## src/rtl/alu_pkg.sv

```systemverilog
// Shared types for the sequential X9 ALU: opcodes, FSM states, flag bundle and opcode legality.
// Legality of opcode 0100 depends on the ALU_SEQ_MUL_EN macro.
package alu_pkg;

  typedef enum logic [3:0] {
    OP_ADD   = 4'b0000,
    OP_SUB   = 4'b0001,
    OP_ADC   = 4'b0010,
    OP_PASSA = 4'b0011,
    OP_MUL   = 4'b0100,
    OP_PASSB = 4'b0101,
    OP_RSVD  = 4'b0110,
    OP_NOR   = 4'b0111,
    OP_XOR   = 4'b1000,
    OP_AND   = 4'b1001,
    OP_OR    = 4'b1010,
    OP_SLL   = 4'b1011,
    OP_SRL   = 4'b1100,
    OP_EQ    = 4'b1101,
    OP_LT    = 4'b1110,
    OP_RXOR  = 4'b1111
  } alu_op_t;

  typedef enum logic [0:0] {
    ST_IDLE = 1'b0,
    ST_BUSY = 1'b1
  } alu_state_t;

  typedef struct packed {
    logic sc_o;
    logic pari;
    logic one;
    logic zero;
    logic err;
  } alu_flags_t;

  localparam alu_flags_t FLAGS_RESET = '{sc_o: 1'b0, pari: 1'b0, one: 1'b0, zero: 1'b1, err: 1'b0};

  function automatic logic is_legal_op(input logic [3:0] op);
    logic legal;
    case (op)
      4'b0110: legal = 1'b0;
`ifdef ALU_SEQ_MUL_EN
      4'b0100: legal = 1'b1;
`else
      4'b0100: legal = 1'b0;
`endif
      default: legal = 1'b1;
    endcase
    return legal;
  endfunction

endpackage

```

## src/rtl/alu_mul_seq.sv

```systemverilog
// Unsigned shift-add multiplier: W iterations after start, one per clock.
// done is high during the final iteration so product can be captured on that same edge.
module alu_mul_seq #(
  parameter int W = 8
) (
  input  logic           clk,
  input  logic           reset,
  input  logic           start,
  input  logic [W-1:0]   a,
  input  logic [W-1:0]   b,
  output logic           busy,
  output logic           done,
  output logic [2*W-1:0] product
);
  localparam int SW = $clog2(W);
  localparam logic [SW-1:0] LAST_CNT = SW'(W - 1);

  logic [2*W-1:0] acc_r;
  logic [2*W-1:0] mcand_r;
  logic [W-1:0]   mplier_r;
  logic [SW-1:0]  cnt_r;
  logic           busy_r;
  logic [2*W-1:0] addend_s;

  // Partial product selected by the current multiplier LSB.
  always_comb begin
    addend_s = {(2*W){1'b0}};
    if (mplier_r[0]) begin
      addend_s = mcand_r;
    end else begin
      addend_s = {(2*W){1'b0}};
    end
  end

  assign busy    = busy_r;
  assign done    = busy_r && (cnt_r == LAST_CNT);
  assign product = acc_r + addend_s;

  // Iteration state: load on start, accumulate one bit per cycle while busy.
  always_ff @(posedge clk) begin
    if (reset) begin
      acc_r    <= {(2*W){1'b0}};
      mcand_r  <= {(2*W){1'b0}};
      mplier_r <= {W{1'b0}};
      cnt_r    <= {SW{1'b0}};
      busy_r   <= 1'b0;
    end else if (start && !busy_r) begin
      acc_r    <= {(2*W){1'b0}};
      mcand_r  <= {{W{1'b0}}, a};
      mplier_r <= b;
      cnt_r    <= {SW{1'b0}};
      busy_r   <= 1'b1;
    end else if (busy_r) begin
      acc_r    <= acc_r + addend_s;
      mcand_r  <= mcand_r << 1;
      mplier_r <= mplier_r >> 1;
      if (cnt_r == LAST_CNT) begin
        cnt_r  <= {SW{1'b0}};
        busy_r <= 1'b0;
      end else begin
        cnt_r  <= cnt_r + {{(SW-1){1'b0}}, 1'b1};
        busy_r <= 1'b1;
      end
    end else begin
      busy_r <= 1'b0;
    end
  end

endmodule

```

## src/rtl/alu_seq.sv

```systemverilog
// Registered X9 ALU with valid/ready on both sides; results and flags held until consumed.
// Define ALU_SEQ_MUL_EN to enable the multi-cycle MUL opcode (0100); otherwise it is illegal.
module alu_seq
  import alu_pkg::*;
#(
  parameter int W = 8
) (
  input  logic         clk,
  input  logic         reset,
  input  logic         in_valid,
  output logic         in_ready,
  input  logic [3:0]   alu_cmd,
  input  logic [W-1:0] inA,
  input  logic [W-1:0] inB,
  input  logic         sc_i,
  output logic         out_valid,
  input  logic         out_ready,
  output logic [W-1:0] rslt,
  output logic         sc_o,
  output logic         pari,
  output logic         one,
  output logic         zero,
  output logic         err
);
  localparam logic [W-1:0] ONE_V  = {{(W-1){1'b0}}, 1'b1};
  localparam logic [W-1:0] ZERO_V = {W{1'b0}};

  function automatic logic parity_f(input logic [W-1:0] v);
    return ^v;
  endfunction

  alu_op_t    op_s;
  alu_state_t state_r;
  logic       out_valid_r;
  logic [W-1:0] rslt_r;
  alu_flags_t flags_r;

  logic         accept_s, consume_s, mul_op_s, mul_done_s, mul_busy_s;
  logic [W-1:0] dp_rslt_s;
  logic         dp_sc_s, dp_err_s;
  logic         ld_en_s, ld_sc_s, ld_err_s;
  logic [W-1:0] ld_rslt_s;
  alu_flags_t   ld_flags_s;

  assign op_s      = alu_op_t'(alu_cmd);
  assign in_ready  = (state_r == ST_IDLE) && !mul_busy_s && (!out_valid_r || out_ready);
  assign accept_s  = in_valid && in_ready;
  assign consume_s = out_valid_r && out_ready;
  assign dp_err_s  = !is_legal_op(alu_cmd);

`ifdef ALU_SEQ_MUL_EN
  logic [2*W-1:0] mul_prod_s;

  assign mul_op_s = (op_s == OP_MUL);

  alu_mul_seq #(.W(W)) u_mul (
    .clk     (clk),
    .reset   (reset),
    .start   (accept_s && mul_op_s),
    .a       (inA),
    .b       (inB),
    .busy    (mul_busy_s),
    .done    (mul_done_s),
    .product (mul_prod_s)
  );
`else
  assign mul_op_s   = 1'b0;
  assign mul_done_s = 1'b0;
  assign mul_busy_s = 1'b0;
`endif

  // Single-cycle datapath; shifts use a one-bit guard so the shifted-out bit falls out naturally.
  always_comb begin
    dp_rslt_s = ZERO_V;
    dp_sc_s   = 1'b0;
    case (op_s)
      OP_ADD:   {dp_sc_s, dp_rslt_s} = {1'b0, inA} + {1'b0, inB};
      OP_SUB:   {dp_sc_s, dp_rslt_s} = {1'b0, inA} - {1'b0, inB};
      OP_ADC:   {dp_sc_s, dp_rslt_s} = {1'b0, inA} + {1'b0, inB} + {{W{1'b0}}, sc_i};
      OP_PASSA: dp_rslt_s = inA;
      OP_PASSB: dp_rslt_s = inB;
      OP_NOR:   dp_rslt_s = ~(inA | inB);
      OP_XOR:   dp_rslt_s = inA ^ inB;
      OP_AND:   dp_rslt_s = inA & inB;
      OP_OR:    dp_rslt_s = inA | inB;
      OP_SLL:   {dp_sc_s, dp_rslt_s} = {1'b0, inA} << inB;
      OP_SRL:   {dp_rslt_s, dp_sc_s} = {inA, 1'b0} >> inB;
      OP_EQ:    dp_rslt_s = {{(W-1){1'b0}}, (inA == inB)};
      OP_LT:    dp_rslt_s = {{(W-1){1'b0}}, (inA < inB)};
      OP_RXOR:  dp_rslt_s = {{(W-1){1'b0}}, ^inB};
      default: begin
        dp_rslt_s = ZERO_V;
        dp_sc_s   = 1'b0;
      end
    endcase
  end

  // Select what loads into the output registers this edge: a single-cycle result or the product.
  always_comb begin
    ld_en_s   = 1'b0;
    ld_rslt_s = dp_rslt_s;
    ld_sc_s   = dp_sc_s;
    ld_err_s  = dp_err_s;
    if ((state_r == ST_IDLE) && accept_s && !mul_op_s) begin
      ld_en_s = 1'b1;
`ifdef ALU_SEQ_MUL_EN
    end else if ((state_r == ST_BUSY) && mul_done_s) begin
      ld_en_s   = 1'b1;
      ld_rslt_s = mul_prod_s[W-1:0];
      ld_sc_s   = |mul_prod_s[2*W-1:W];
      ld_err_s  = 1'b0;
`endif
    end else begin
      ld_en_s = 1'b0;
    end
    ld_flags_s = '{sc_o: ld_sc_s,
                   pari: parity_f(ld_rslt_s),
                   one:  (ld_rslt_s == ONE_V),
                   zero: (ld_rslt_s == ZERO_V),
                   err:  ld_err_s};
  end

  // FSM plus output/flag registers; a load wins over a consume on the same edge.
  always_ff @(posedge clk) begin
    if (reset) begin
      state_r     <= ST_IDLE;
      out_valid_r <= 1'b0;
      rslt_r      <= ZERO_V;
      flags_r     <= FLAGS_RESET;
    end else begin
      case (state_r)
        ST_IDLE: begin
          if (accept_s && mul_op_s) begin
            state_r <= ST_BUSY;
          end else begin
            state_r <= ST_IDLE;
          end
        end
        ST_BUSY: begin
          if (mul_done_s) begin
            state_r <= ST_IDLE;
          end else begin
            state_r <= ST_BUSY;
          end
        end
        default: state_r <= ST_IDLE;
      endcase

      if (ld_en_s) begin
        out_valid_r <= 1'b1;
        rslt_r      <= ld_rslt_s;
        flags_r     <= ld_flags_s;
      end else if (consume_s) begin
        out_valid_r <= 1'b0;
      end else begin
        out_valid_r <= out_valid_r;
      end
    end
  end

  assign out_valid = out_valid_r;
  assign rslt      = rslt_r;
  assign sc_o      = flags_r.sc_o;
  assign pari      = flags_r.pari;
  assign one       = flags_r.one;
  assign zero      = flags_r.zero;
  assign err       = flags_r.err;

endmodule

```

## config.mk

```make
export PLATFORM = ihp-sg13g2
export DESIGN_NAME = alu_seq
export DESIGN_NICKNAME = d
export VERILOG_FILES = /design/src/rtl/alu_pkg.sv /design/src/rtl/alu_mul_seq.sv /design/src/rtl/alu_seq.sv
export SDC_FILE = /design/constraint.sdc
export NUM_CORES = 1
export LEC_CHECK = 0
export ABC_AREA = 0
export BUFFER_PORTS_ARGS = -buffer_cell sg13g2_buf_2
export CAP_MARGIN = 10
export CORE_MARGIN = 20
export CORE_UTILIZATION = 57
export DETAILED_ROUTE_END_ITERATION = 12
export PLACE_DENSITY_LB_ADDON = 0.1
export SLEW_MARGIN = 20
export SYNTH_ARGS = -nofsm -noshare
export SYNTH_HDL_FRONTEND = slang
export SYNTH_SLANG_ARGS = --single-unit
```

## constraint.sdc

```tcl
create_clock -name clk -period 2 [get_ports clk]
set_input_delay 0.2 -clock clk [delete_from_list [all_inputs] [get_ports clk]]
set_output_delay 0.2 -clock clk [all_outputs]
set_load 0.01 [all_outputs]
```

==> key figures, run 1 <==
Outcome
  – Status: finished clean

Yosys
  – Synth warnings: 1
  – Register area share after synthesis: 0.120
  – Syn Inst Count: 503
  – Mean Syn Cell Area: 11.4 um2
  – Yosys reg bits: 14
  – Synthesized area: 0.00573 mm2
  – Yosys cell types: 37

STA
  – Total negative setup slack: 0 ns
  – Worst slew margin: 0.886
  – Fin crit share: 0.989
  – Final worst path period need: 1.98 ns
  – Fin Clk Skew: 0.00509 ns
  – Worst Tran Pin Value: 0.286 ns
  – Setup Viol. Count Final: 0
  – Slew Limit Fails: 0
  – Max-fanout violation count: 0
  – Fmax: 506 MHz
  – Fin. Hold Viols: 0
  – Hold slack: 0.201 ns

Detailed routing
  – Vias/cell: 6.45
  – Initial drt markers: 420
  – Remaining DRCs: 0
  – Pre-antenna DRT Iters: 5
  – Drt wl/cell: 23.9 um
  – Detailed Route WL: 16,400 um
  – Final antenna-violating net count: 0
  – Via count: 4,402

Clock tree
  – CTS tree: built
  – Root buf cell: buf_4
  – Clock transition at path regs: 0.05 ns
  – H-tree depth: 1
  – Cts hold-fix bufs: 0
  – Cts bufs inserted: 3
  – CTS Buffer Depth: 2
  – Clock latency on the worst-skew pair: 0.18 ns
  – CTS Sinks: 14

Floorplan
  – Core area: 0.00943 mm2
  – Number of tapcells: 0
  – Site Rows: 25
  – Initial Utilization: 0.607
  – Die Ht: 140 um
  – Die width: 140 um
  – Die area: 0.0197 mm2
  – # IOs: 40

Finish
  – Share of cells above drive strength 1: 0.161
  – Number of diodes: 0
  – Commonest non-fill, non-tap cell in the layout: buf_1
  – Layout area overhead: 27.9%
  – Fillcell total: 498
  – Final Instance Area: 0.00733 mm2
  – Final #Nets: 710
  – Most frequent cells in the layout: 134 x buf_1, 65 x buf_2, 55 x nor2_1, 42 x nand2_1, 42 x o21ai_1
  – Final core utilization: 0.777
  – Final Non-Filler Cells: 683

Setup path
  – Worst Path Arrival: 2.03 ns
  – Type of the worst setup path: in2reg
  – WP data required: 2.05 ns
  – Critical path peak fanout: 7
  – Critical Path End Type: flip-flop
  – Critical Path Source Type: input port

Global routing
  – GRT overflow: 0
  – Grt Metal2 use: 0.268
  – Overall routing resource usage: 0.107
  – Most Used Layer, Global Route: Metal2
  – Metal3 track demand over resource: 0.172
  – Metal4 Usage GRT: 0.00166
  – Pin count of the biggest net entering global routing: 9
  – First-pass GRT wire length: 24,900 um
  – Initial antenna violation count: 0
  – Number of global-route vias before repair: 4,106

Power and ir drop
  – Power Density: 155 mW/mm2
  – Pleak: 0.165 uW
  – VDD IR max: 0.00209 V

Placed design
  – Placer Congestion: 0.530
  – Placed insts: 658
  – Placed Instance Area: 0.00698 mm2
  – HPWL Detailed: 13,400 um
  – IO buf count: 39

Job
  – Max-cap violations: 0

Worst hold path
  – Worst Hold Class: in2reg
==> cells by family after synthesis <==
family,synth area share
flip-flops,0.120
buffers and inverters,0.107
multiplexers,0.0779
AND/OR/NAND/NOR,0.389
other,0.00127
AO/OA/AOI/OAI,0.231
XOR/XNOR,0.0735
==> routing by layer <==
layer,wire (um),vias up
Metal1,-,2142
Metal2,7840,1985
Metal3,7120,267
Metal4,1350,8
Metal5,56,-
==> power breakdown <==
group          switching, uW  total (uW)  internal [uW]
clock                   58.4         114           55.4
combinational            336         614            278
sequential              5.92         407            402
total                    400        1140            735
==> worst max-delay path: stages <==
cell and delay [ns]:
buf_4 0.09, buf_1 0.10, and3_1 0.15, a221oi_1 0.07
nand3b_1 0.19, a21o_2 0.19, buf_1 0.10, a22oi_1 0.13
nand4_1 0.17, buf_4 0.13, nand2_1 0.05, a221oi_1 0.09
nor4_2 0.18, xnor2_1 0.12, a21oi_1 0.07
==> final cells by class <==
cell class | count | area (um2) | share of cell area
clock buffers | 3 | 43.5 | 0.00594
inverters | 15 | 81.6 | 0.0111
multi-input cells | 421 | 4500 | 0.614
flip-flops and latches | 14 | 686 | 0.0936
tie cells | 14 | 102 | 0.0139
repair buffers | 216 | 1920 | 0.262
==> state kept, by name, indices dropped and copies added (netlist names) <==
register   flops
err            1
out_valid      1
one            1
rslt           8
zero           1
pari           1
sc_o           1
==> synthesized netlist by cell type, drive strengths merged <==
library cell,number,area [um2]
nor2,57,417
buf,52,533
nand2,45,334
o21ai,42,381
a21oi,41,377
nor3,30,294
nand3,24,218
nand2b,22,200
xnor2,21,305
a22oi,18,195
inv,15,81.6
a221oi,14,203
dfrbpq,14,686
nor2b,14,127
a21o,13,169
and2,13,118
mux2,12,218
nor4,12,185
nand4,9,98.0
xor2,8,116
mux4,6,229
or2,6,54.4
or3,5,63.5
nand3b,4,50.8
and3,2,25.4
and4,2,29.0
or4,1,14.5
tiehi,1,7.26
==> final timing paths <==
| path | cells past startpoint | end | start | slack, ns |
|---|---|---|---|---|
| max | 15 | pari | inB[0] | 0.02 |
| min | 2 | rslt[5] | reset | 0.20 |
| max reg2reg | 6 | err | out_valid | 1.02 |
| min reg2reg | 2 | rslt[1] | rslt[1] | 0.32 |
==> stage by stage <==
stage,setup WS (ns),total power (uW)
2_1_floorplan,0.0158,791
3_3_place_gp,-0.0588,959
3_5_place_dp,-0.109,976
4_1_cts,0.0701,1090
5_1_grt,-0.0537,1200
6_report,0.0224,1140
==> timing repair <==
item	CTS	global route
setup buffers	0	23
resized for setup	0	22
setup endpoints to repair	0	4
Power figures use the tool's default switching activity.
==> inputs of run 2 (changes only) <==
- ABC_AREA: 0 -> 1
- CORE_UTILIZATION: 57 -> 56
- PLACE_DENSITY_LB_ADDON: 0.1 -> 0.3
==> run 2 against run 1 <==
  * Cell count down 14%
  * Sequential power grew 1%
  * Die area fell by 9.2%
  * Largest cell class unchanged
  * Worst setup slack gained 0.089 ns
  * Highest routed layer is now Metal4
  * Sequential share of layout area up 2.8 points
  * Via count down 18%
==> key figures, run 2 <==
Finish
  – Final Instance Area: 0.00562 mm2
  – Share of cells above drive strength 1: 0.131
  – Number of diodes: 0
  – Max reg flops: 8
  – Commonest non-fill, non-tap cell in the layout: nand2_1
  – Most frequent cells in the layout: 107 x nand2_1, 67 x nand3_1, 56 x buf_1, 53 x inv_1, 49 x nor2_1
  – Final #Nets: 616
  – Layout area overhead: 14.4%
  – Fillcell total: 486

Yosys
  – Synth warnings: 1
  – Register area share after synthesis: 0.140
  – Top area cells in the synthesized netlist: nand2_1 17%, dfrbpq_1 14%, nand3_1 12%, nor2_1 7.7%, a21oi_1 7.4%
  – Syn Inst Count: 498
  – Yosys reg bits: 14
  – Ys flop type: dfrbpq_1
  – Yosys cell types: 34
  – Largest area contributor in the netlist: nand2_1
  – Post-synth top area share: 0.165
  – Synthesized area: 0.00492 mm2
  – Mean Syn Cell Area: 9.87 um2
  – Most common cell in the netlist: nand2_1
  – Synth top cells by count: 112 x nand2_1, 67 x nand3_1, 54 x inv_1, 52 x nor2_1, 40 x a21oi_1

Detailed routing
  – Remaining DRCs: 0
  – Detailed Route WL: 12,500 um
  – Via count: 3,612
  – WL Metal3: 4840 um
  – Pre-antenna DRT Iters: 4
  – Metal4 Wirelength: 1150 um
  – Routed length on Metal2: 6540 um
  – Vias/cell: 6.13
  – Initial drt markers: 323
  – Final antenna-violating net count: 0
  – Drt wl/cell: 21.3 um

Power and ir drop
  – Internal power: 630 uW
  – Power Density: 172 mW/mm2
  – Clock share of power: 0.117
  – VDD IR max: 0.00353 V
  – Pleak: 0.198 uW
  – Design Power: 967 uW
  – Sequential share of power: 0.427
  – Sw frac: 0.348
  – Comb pwr share: 0.456
  – Switch Pwr: 337 uW

Floorplan
  – Core area: 0.00845 mm2
  – # IOs: 40
  – Site Rows: 24
  – Initial Utilization: 0.582
  – Die width: 134 um
  – Die area: 0.0179 mm2
  – Die Ht: 134 um
  – Number of tapcells: 0

STA
  – Fin. Hold Viols: 0
  – Setup Viol. Count Final: 0
  – Fmax: 529 MHz
  – Worst slew margin: 0.833
  – Max-fanout violation count: 0
  – Worst Tran Pin Value: 0.418 ns
  – Final worst path period need: 1.89 ns
  – Slew Limit Fails: 0
  – Fin Clk Skew: 0.00389 ns
  – Fin crit share: 0.944
  – Hold slack: 0.171 ns

Global routing
  – Number of global-route vias before repair: 3,376
  – Metal3 track demand over resource: 0.132
  – Most Used Layer, Global Route: Metal2
  – Grt Metal2 use: 0.275
  – Initial antenna violation count: 0
  – GRT overflow: 0
  – Metal4 Usage GRT: 0.00779
  – Overall routing resource usage: 0.0985
  – Pin count of the biggest net entering global routing: 9
  – First-pass GRT wire length: 20,400 um

Placed design
  – IO buf count: 39
  – HPWL Detailed: 10,700 um
  – Placed Instance Area: 0.00547 mm2
  – Placer Congestion: 0.541

Setup path
  – Worst Path Arrival: 1.95 ns
  – Most frequent CP cell: nand2_1
  – Type of the worst setup path: in2reg
  – WP data required: 2.06 ns
  – Cell Chain, Critical Path: buf_2, inv_1, nand2_1, nor3_1, buf_1, inv_1, nand3_1, o21ai_1, nand2_1, nor3_1, nand3_1, nor2_1, nand2_1, xnor2_1, nand3_1, nand2_1, nand2_1, nand2_1, nor2b_2, nor2b_2
  – Worst R2R Path Depth: 7
  – Critical Path Source Type: input port
  – Critical Path End Type: flip-flop
  – R2R Setup Slk: 0.79 ns
  – Crit-path max cell delay: 0.37 ns
  – Worst R2R Start: out_valid
  – RR Endpoint: rslt[3]
  – Critical path peak fanout: 5
  – Slowest CP cell: nor3_1

Job
  – Max-cap violations: 0

Outcome
  – Status: finished clean

Worst hold path
  – Cell depth of the worst min-delay path: 2
  – HP Start: reset
  – Min-Delay Endpoint: out_valid
  – Worst Hold Class: in2reg

Clock tree
  – CTS Buffer Depth: 2
  – CTS tree: built
  – Cts bufs inserted: 3
  – Root buf cell: buf_4
  – H-tree depth: 1
  – Clock transition at path regs: 0.05 ns
  – CTS Sinks: 14
  – Clock latency on the worst-skew pair: 0.18 ns
  – Cts hold-fix bufs: 0
## run 2: changes by cell type after synthesis, sizes merged, moves of 9 or more
cell    change
and2        -9
nand2b      -9
o21ai      -15
inv        +41
buf        -29
a221oi     -10
nand3      +43
nor4        -9
nand2      +76
nor3       -19
a21o       -12
mux2       -11
## run 2: worst max path at each step
stage / slack [ns] / cells past startpoint / startpoint / to
floorplan: 0.25 / 17 / inB[5] / pari
global placement: 0.05 / 19 / inA[0] / pari
detailed placement: -0.04 / 19 / inA[0] / pari
CTS: 0.14 / 19 / inA[0] / pari
global route: -0.03 / 21 / inA[0] / pari
finish: 0.11 / 20 / alu_cmd[2] / pari
## run 2: cell families (layout without fill, tap and decap cells)
logic type / count (synthesis) / after routing / synth area share
AOI/OAI and AO/OA: 86 / 86 / 0.169
and+or+nand+nor: 294 / 294 / 0.502
other: 1 / 14 / 0.00148
muxes: 1 / 1 / 0.00369
DFF: 14 / 14 / 0.140
xor gates and xnor gates: 23 / 23 / 0.0679
buffers and inverters: 79 / 157 / 0.117
## run 2: power groups by stage
| stage | logic [uW] | clock network [uW] | registers [uW] |
|---|---|---|---|
| 5_1_grt | 487 | 127 | 414 |
| 2_1_floorplan | 298 | 0 | 421 |
| 3_3_place_gp | 406 | 0 | 417 |
| 3_5_place_dp | 417 | 0 | 418 |
| 4_1_cts | 419 | 121 | 413 |
| 6_report | 441 | 113 | 413 |
## run 2: final cells by class
cell class	count	area (um2)	area share
tie	14	102	0.0181
multi-input combinational	404	3680	0.655
clock buffer	3	43.5	0.00775
timing repair buffer	98	798	0.142
inverter	56	310	0.0552
sequential	14	686	0.122
## run 2: timing repair
item / 4_1_cts / 5_1_grt
resized for setup: 0 / 12
setup endpoints to repair: 0 / 3
setup buffers: 0 / 9
## run 2: per-stage QoR
| stage | std cells | util | setup TNS (ns) | setup slack [ns] |
|---|---|---|---|---|
| floorplan | 511 | - | 0 | 0.252 |
| global placement | 577 | 0.647 | 0 | 0.0529 |
| detailed placement | 577 | 0.647 | -0.0705 | -0.0429 |
| CTS | 580 | 0.652 | 0 | 0.142 |
| global route | 589 | 0.665 | -0.0538 | -0.0287 |
| finish | 589 | 0.665 | 0 | 0.111 |
## run 2: critical path: cells and delay by family
| kind | cells | cell delay (ns) |
|---|---|---|
| XOR/XNOR | 1 | 0.14 |
| AO/OA/AOI/OAI | 1 | 0.06 |
| buffers and inverters | 4 | 0.34 |
| AND/OR/NAND/NOR | 14 | 1.22 |
## run 2: layer usage
layer,part of all wire,vias to the layer above
Metal4,0.092,0
Metal3,0.39,203
Metal2,0.52,1594
Metal5,0,-
Metal1,-,1815
==> inputs of run 3 (changes only) <==
- clock period: 2 -> 1.65 ns (I/O delays scaled with it)
==> run 3 against run 2 <==
  * Global-route usage rose by 3.2 points
  * Routed wire length rose by 73%
  * The run now ends with setup timing unresolved
  * Critical endpoint unchanged
  * Total power rose by 48%
  * Clock power rose by 23%
  * Clock skew rose by 0.0012 ns
  * Worst hold slack got worse by 0.021 ns
==> key figures, run 3 (synthesized netlist as in run 2, its figures left out) <==
Outcome
  – Status: complete, but fails checks
  – Failing checks: setup timing

Power and ir drop
  – VDD IR max: 0.00256 V
  – Internal power: 872 uW
  – Design Power: 1430 uW
  – Sw frac: 0.389
  – Switch Pwr: 556 uW
  – Pleak: 0.137 uW
  – Clock share of power: 0.097
  – Power Density: 193 mW/mm2
  – Sequential share of power: 0.352
  – Comb pwr share: 0.551

Clock tree
  – CTS Buffer Depth: 2
  – Cts hold-fix bufs: 0
  – Clock latency on the worst-skew pair: 0.18 ns
  – CTS Sinks: 14
  – CTS tree: built
  – Clock transition at path regs: 0.05 ns
  – Cts bufs inserted: 3
  – H-tree depth: 1
  – Root buf cell: buf_4

Detailed routing
  – Final antenna-violating net count: 0
  – Vias/cell: 6.97
  – Pre-antenna DRT Iters: 5
  – Initial drt markers: 743
  – Via count: 5,405
  – Detailed Route WL: 21,700 um
  – Remaining DRCs: 0
  – Drt wl/cell: 28.0 um

Setup path
  – Type of the worst setup path: in2reg
  – Critical Path Source Type: input port
  – R2R Setup Slk: 0.33 ns
  – Critical Path End Type: flip-flop
  – Worst Path Arrival: 2.17 ns
  – WP data required: 1.72 ns
  – Critical path peak fanout: 3

Global routing
  – Initial antenna violation count: 0
  – Pin count of the biggest net entering global routing: 9
  – GRT overflow: 0
  – Overall routing resource usage: 0.131
  – Number of global-route vias before repair: 4,240
  – First-pass GRT wire length: 26,600 um

Worst hold path
  – Worst Hold Class: in2reg

STA
  – Max-fanout violation count: 0
  – RSZ-0062 raised after global routing: yes
  – Worst Tran Pin Value: 0.358 ns
  – Setup Viol. Count Final: 9
  – Post-route setup slack: -0.456 ns
  – Fin crit share: 1.28
  – Slew Limit Fails: 0
  – Total negative setup slack: -1.88 ns
  – Worst slew margin: 0.857
  – Final worst path period need: 2.11 ns
  – Fmax: 475 MHz
  – Fin. Hold Viols: 0
  – Fin Clk Skew: 0.00514 ns

Floorplan
  – Core area: 0.00845 mm2
  – Die Ht: 134 um
  – Initial Utilization: 0.582
  – # IOs: 40
  – Site Rows: 24
  – Number of tapcells: 0
  – Die width: 134 um
  – Die area: 0.0179 mm2

Placed design
  – IO buf count: 39
  – Post-Place Worst Slack: -0.356 ns
  – Placer Congestion: 0.506
  – HPWL Detailed: 12,500 um
  – Placed insts: 725

Finish
  – Most frequent cells in the layout: 222 x buf_1, 87 x nand2_1, 67 x nand3_1, 52 x buf_2, 42 x inv_1
  – Share of cells above drive strength 1: 0.200
  – Layout area overhead: 50.7%
  – Final Non-Filler Cells: 776
  – Max reg flops: 8
  – Commonest non-fill, non-tap cell in the layout: buf_1
  – Number of diodes: 0
  – Final #Nets: 803

Job
  – Max-cap violations: 0
==> run 3: cell count changes in the layout (fill, tap and decap cells not counted), moves of 6 or more <==
cell,previous run,this run
nor2_1,49,39
nand2_2,14,34
nand2_1,107,87
a21oi_1,40,31
inv_1,53,42
nor2_2,7,17
buf_2,40,52
inv_2,3,14
buf_8,0,6
buf_1,56,222
a21oi_2,0,9
==> run 3: final cells by class <==
| class | count | area (um2) |
|---|---|---|
| timing repair buffer | 285 | 2360 |
| clock buffer | 3 | 43.5 |
| inverter | 56 | 330 |
| fill | 263 | 1040 |
| sequential | 14 | 686 |
| multi-input combinational | 404 | 3890 |
| tie | 14 | 102 |
==> run 3: worst paths after layout <==
kind	startpoint	endpoint	cells after the start
setup / recovery	inA[0]	pari	21
hold / removal	reset	out_valid	2
setup reg to reg	out_valid	one	6
hold reg to reg	rslt[4]	rslt[4]	2
==> run 3: critical path, cell delays in order <==
cell     delay (ns)
buf_8          0.06
nand2_2        0.06
o21ai_1        0.17
buf_1          0.13
a21oi_2        0.08
xnor2_1        0.18
buf_1          0.13
nand3_1        0.17
buf_1          0.12
a21oi_1        0.10
nand2_1        0.10
nand2_2        0.07
nand3_1        0.14
buf_1          0.10
nand3_1        0.05
nand3_1        0.09
nand2_1        0.06
nand2_1        0.06
nand2_1        0.05
nor2b_2        0.04
nor2b_2        0.04
==> run 3: metal layers <==
metal,share of wire,wire length (um),GRT usage,vias up
Metal1,-,-,-,2202
Metal2,0.39,8460,0.365,2339
Metal3,0.34,7290,0.159,808
Metal4,0.27,5800,0.0328,56
Metal5,0.0071,155,0,-
==> run 3: timing repair <==
item / 4_1_cts / 5_1_grt
resized for setup: 24 / 57
gates cloned: 0 / 0
pin swaps: 22 / 52
endpoints found under the setup margin: 3 / 8
setup buffers: 29 / 27
==> run 3: through the flow <==
step	hold slack (ns)	utilization	area (um2)
after detailed placement	0.319	0.783	6620
after global placement	0.308	0.783	6620
after floorplan	0.315	-	5080
after CTS	0.143	0.830	7010
final	0.151	0.877	7410
after global routing	0.154	0.877	7410
==> run 3: power groups by stage <==
stage | Sequential (uW) | Clock (uW) | Combinational (uW)
floorplan | 510 | 0 | 370
global placement | 506 | 0 | 575
detailed placement | 506 | 0 | 602
CTS | 501 | 137 | 640
global route | 503 | 145 | 820
finish | 502 | 139 | 787
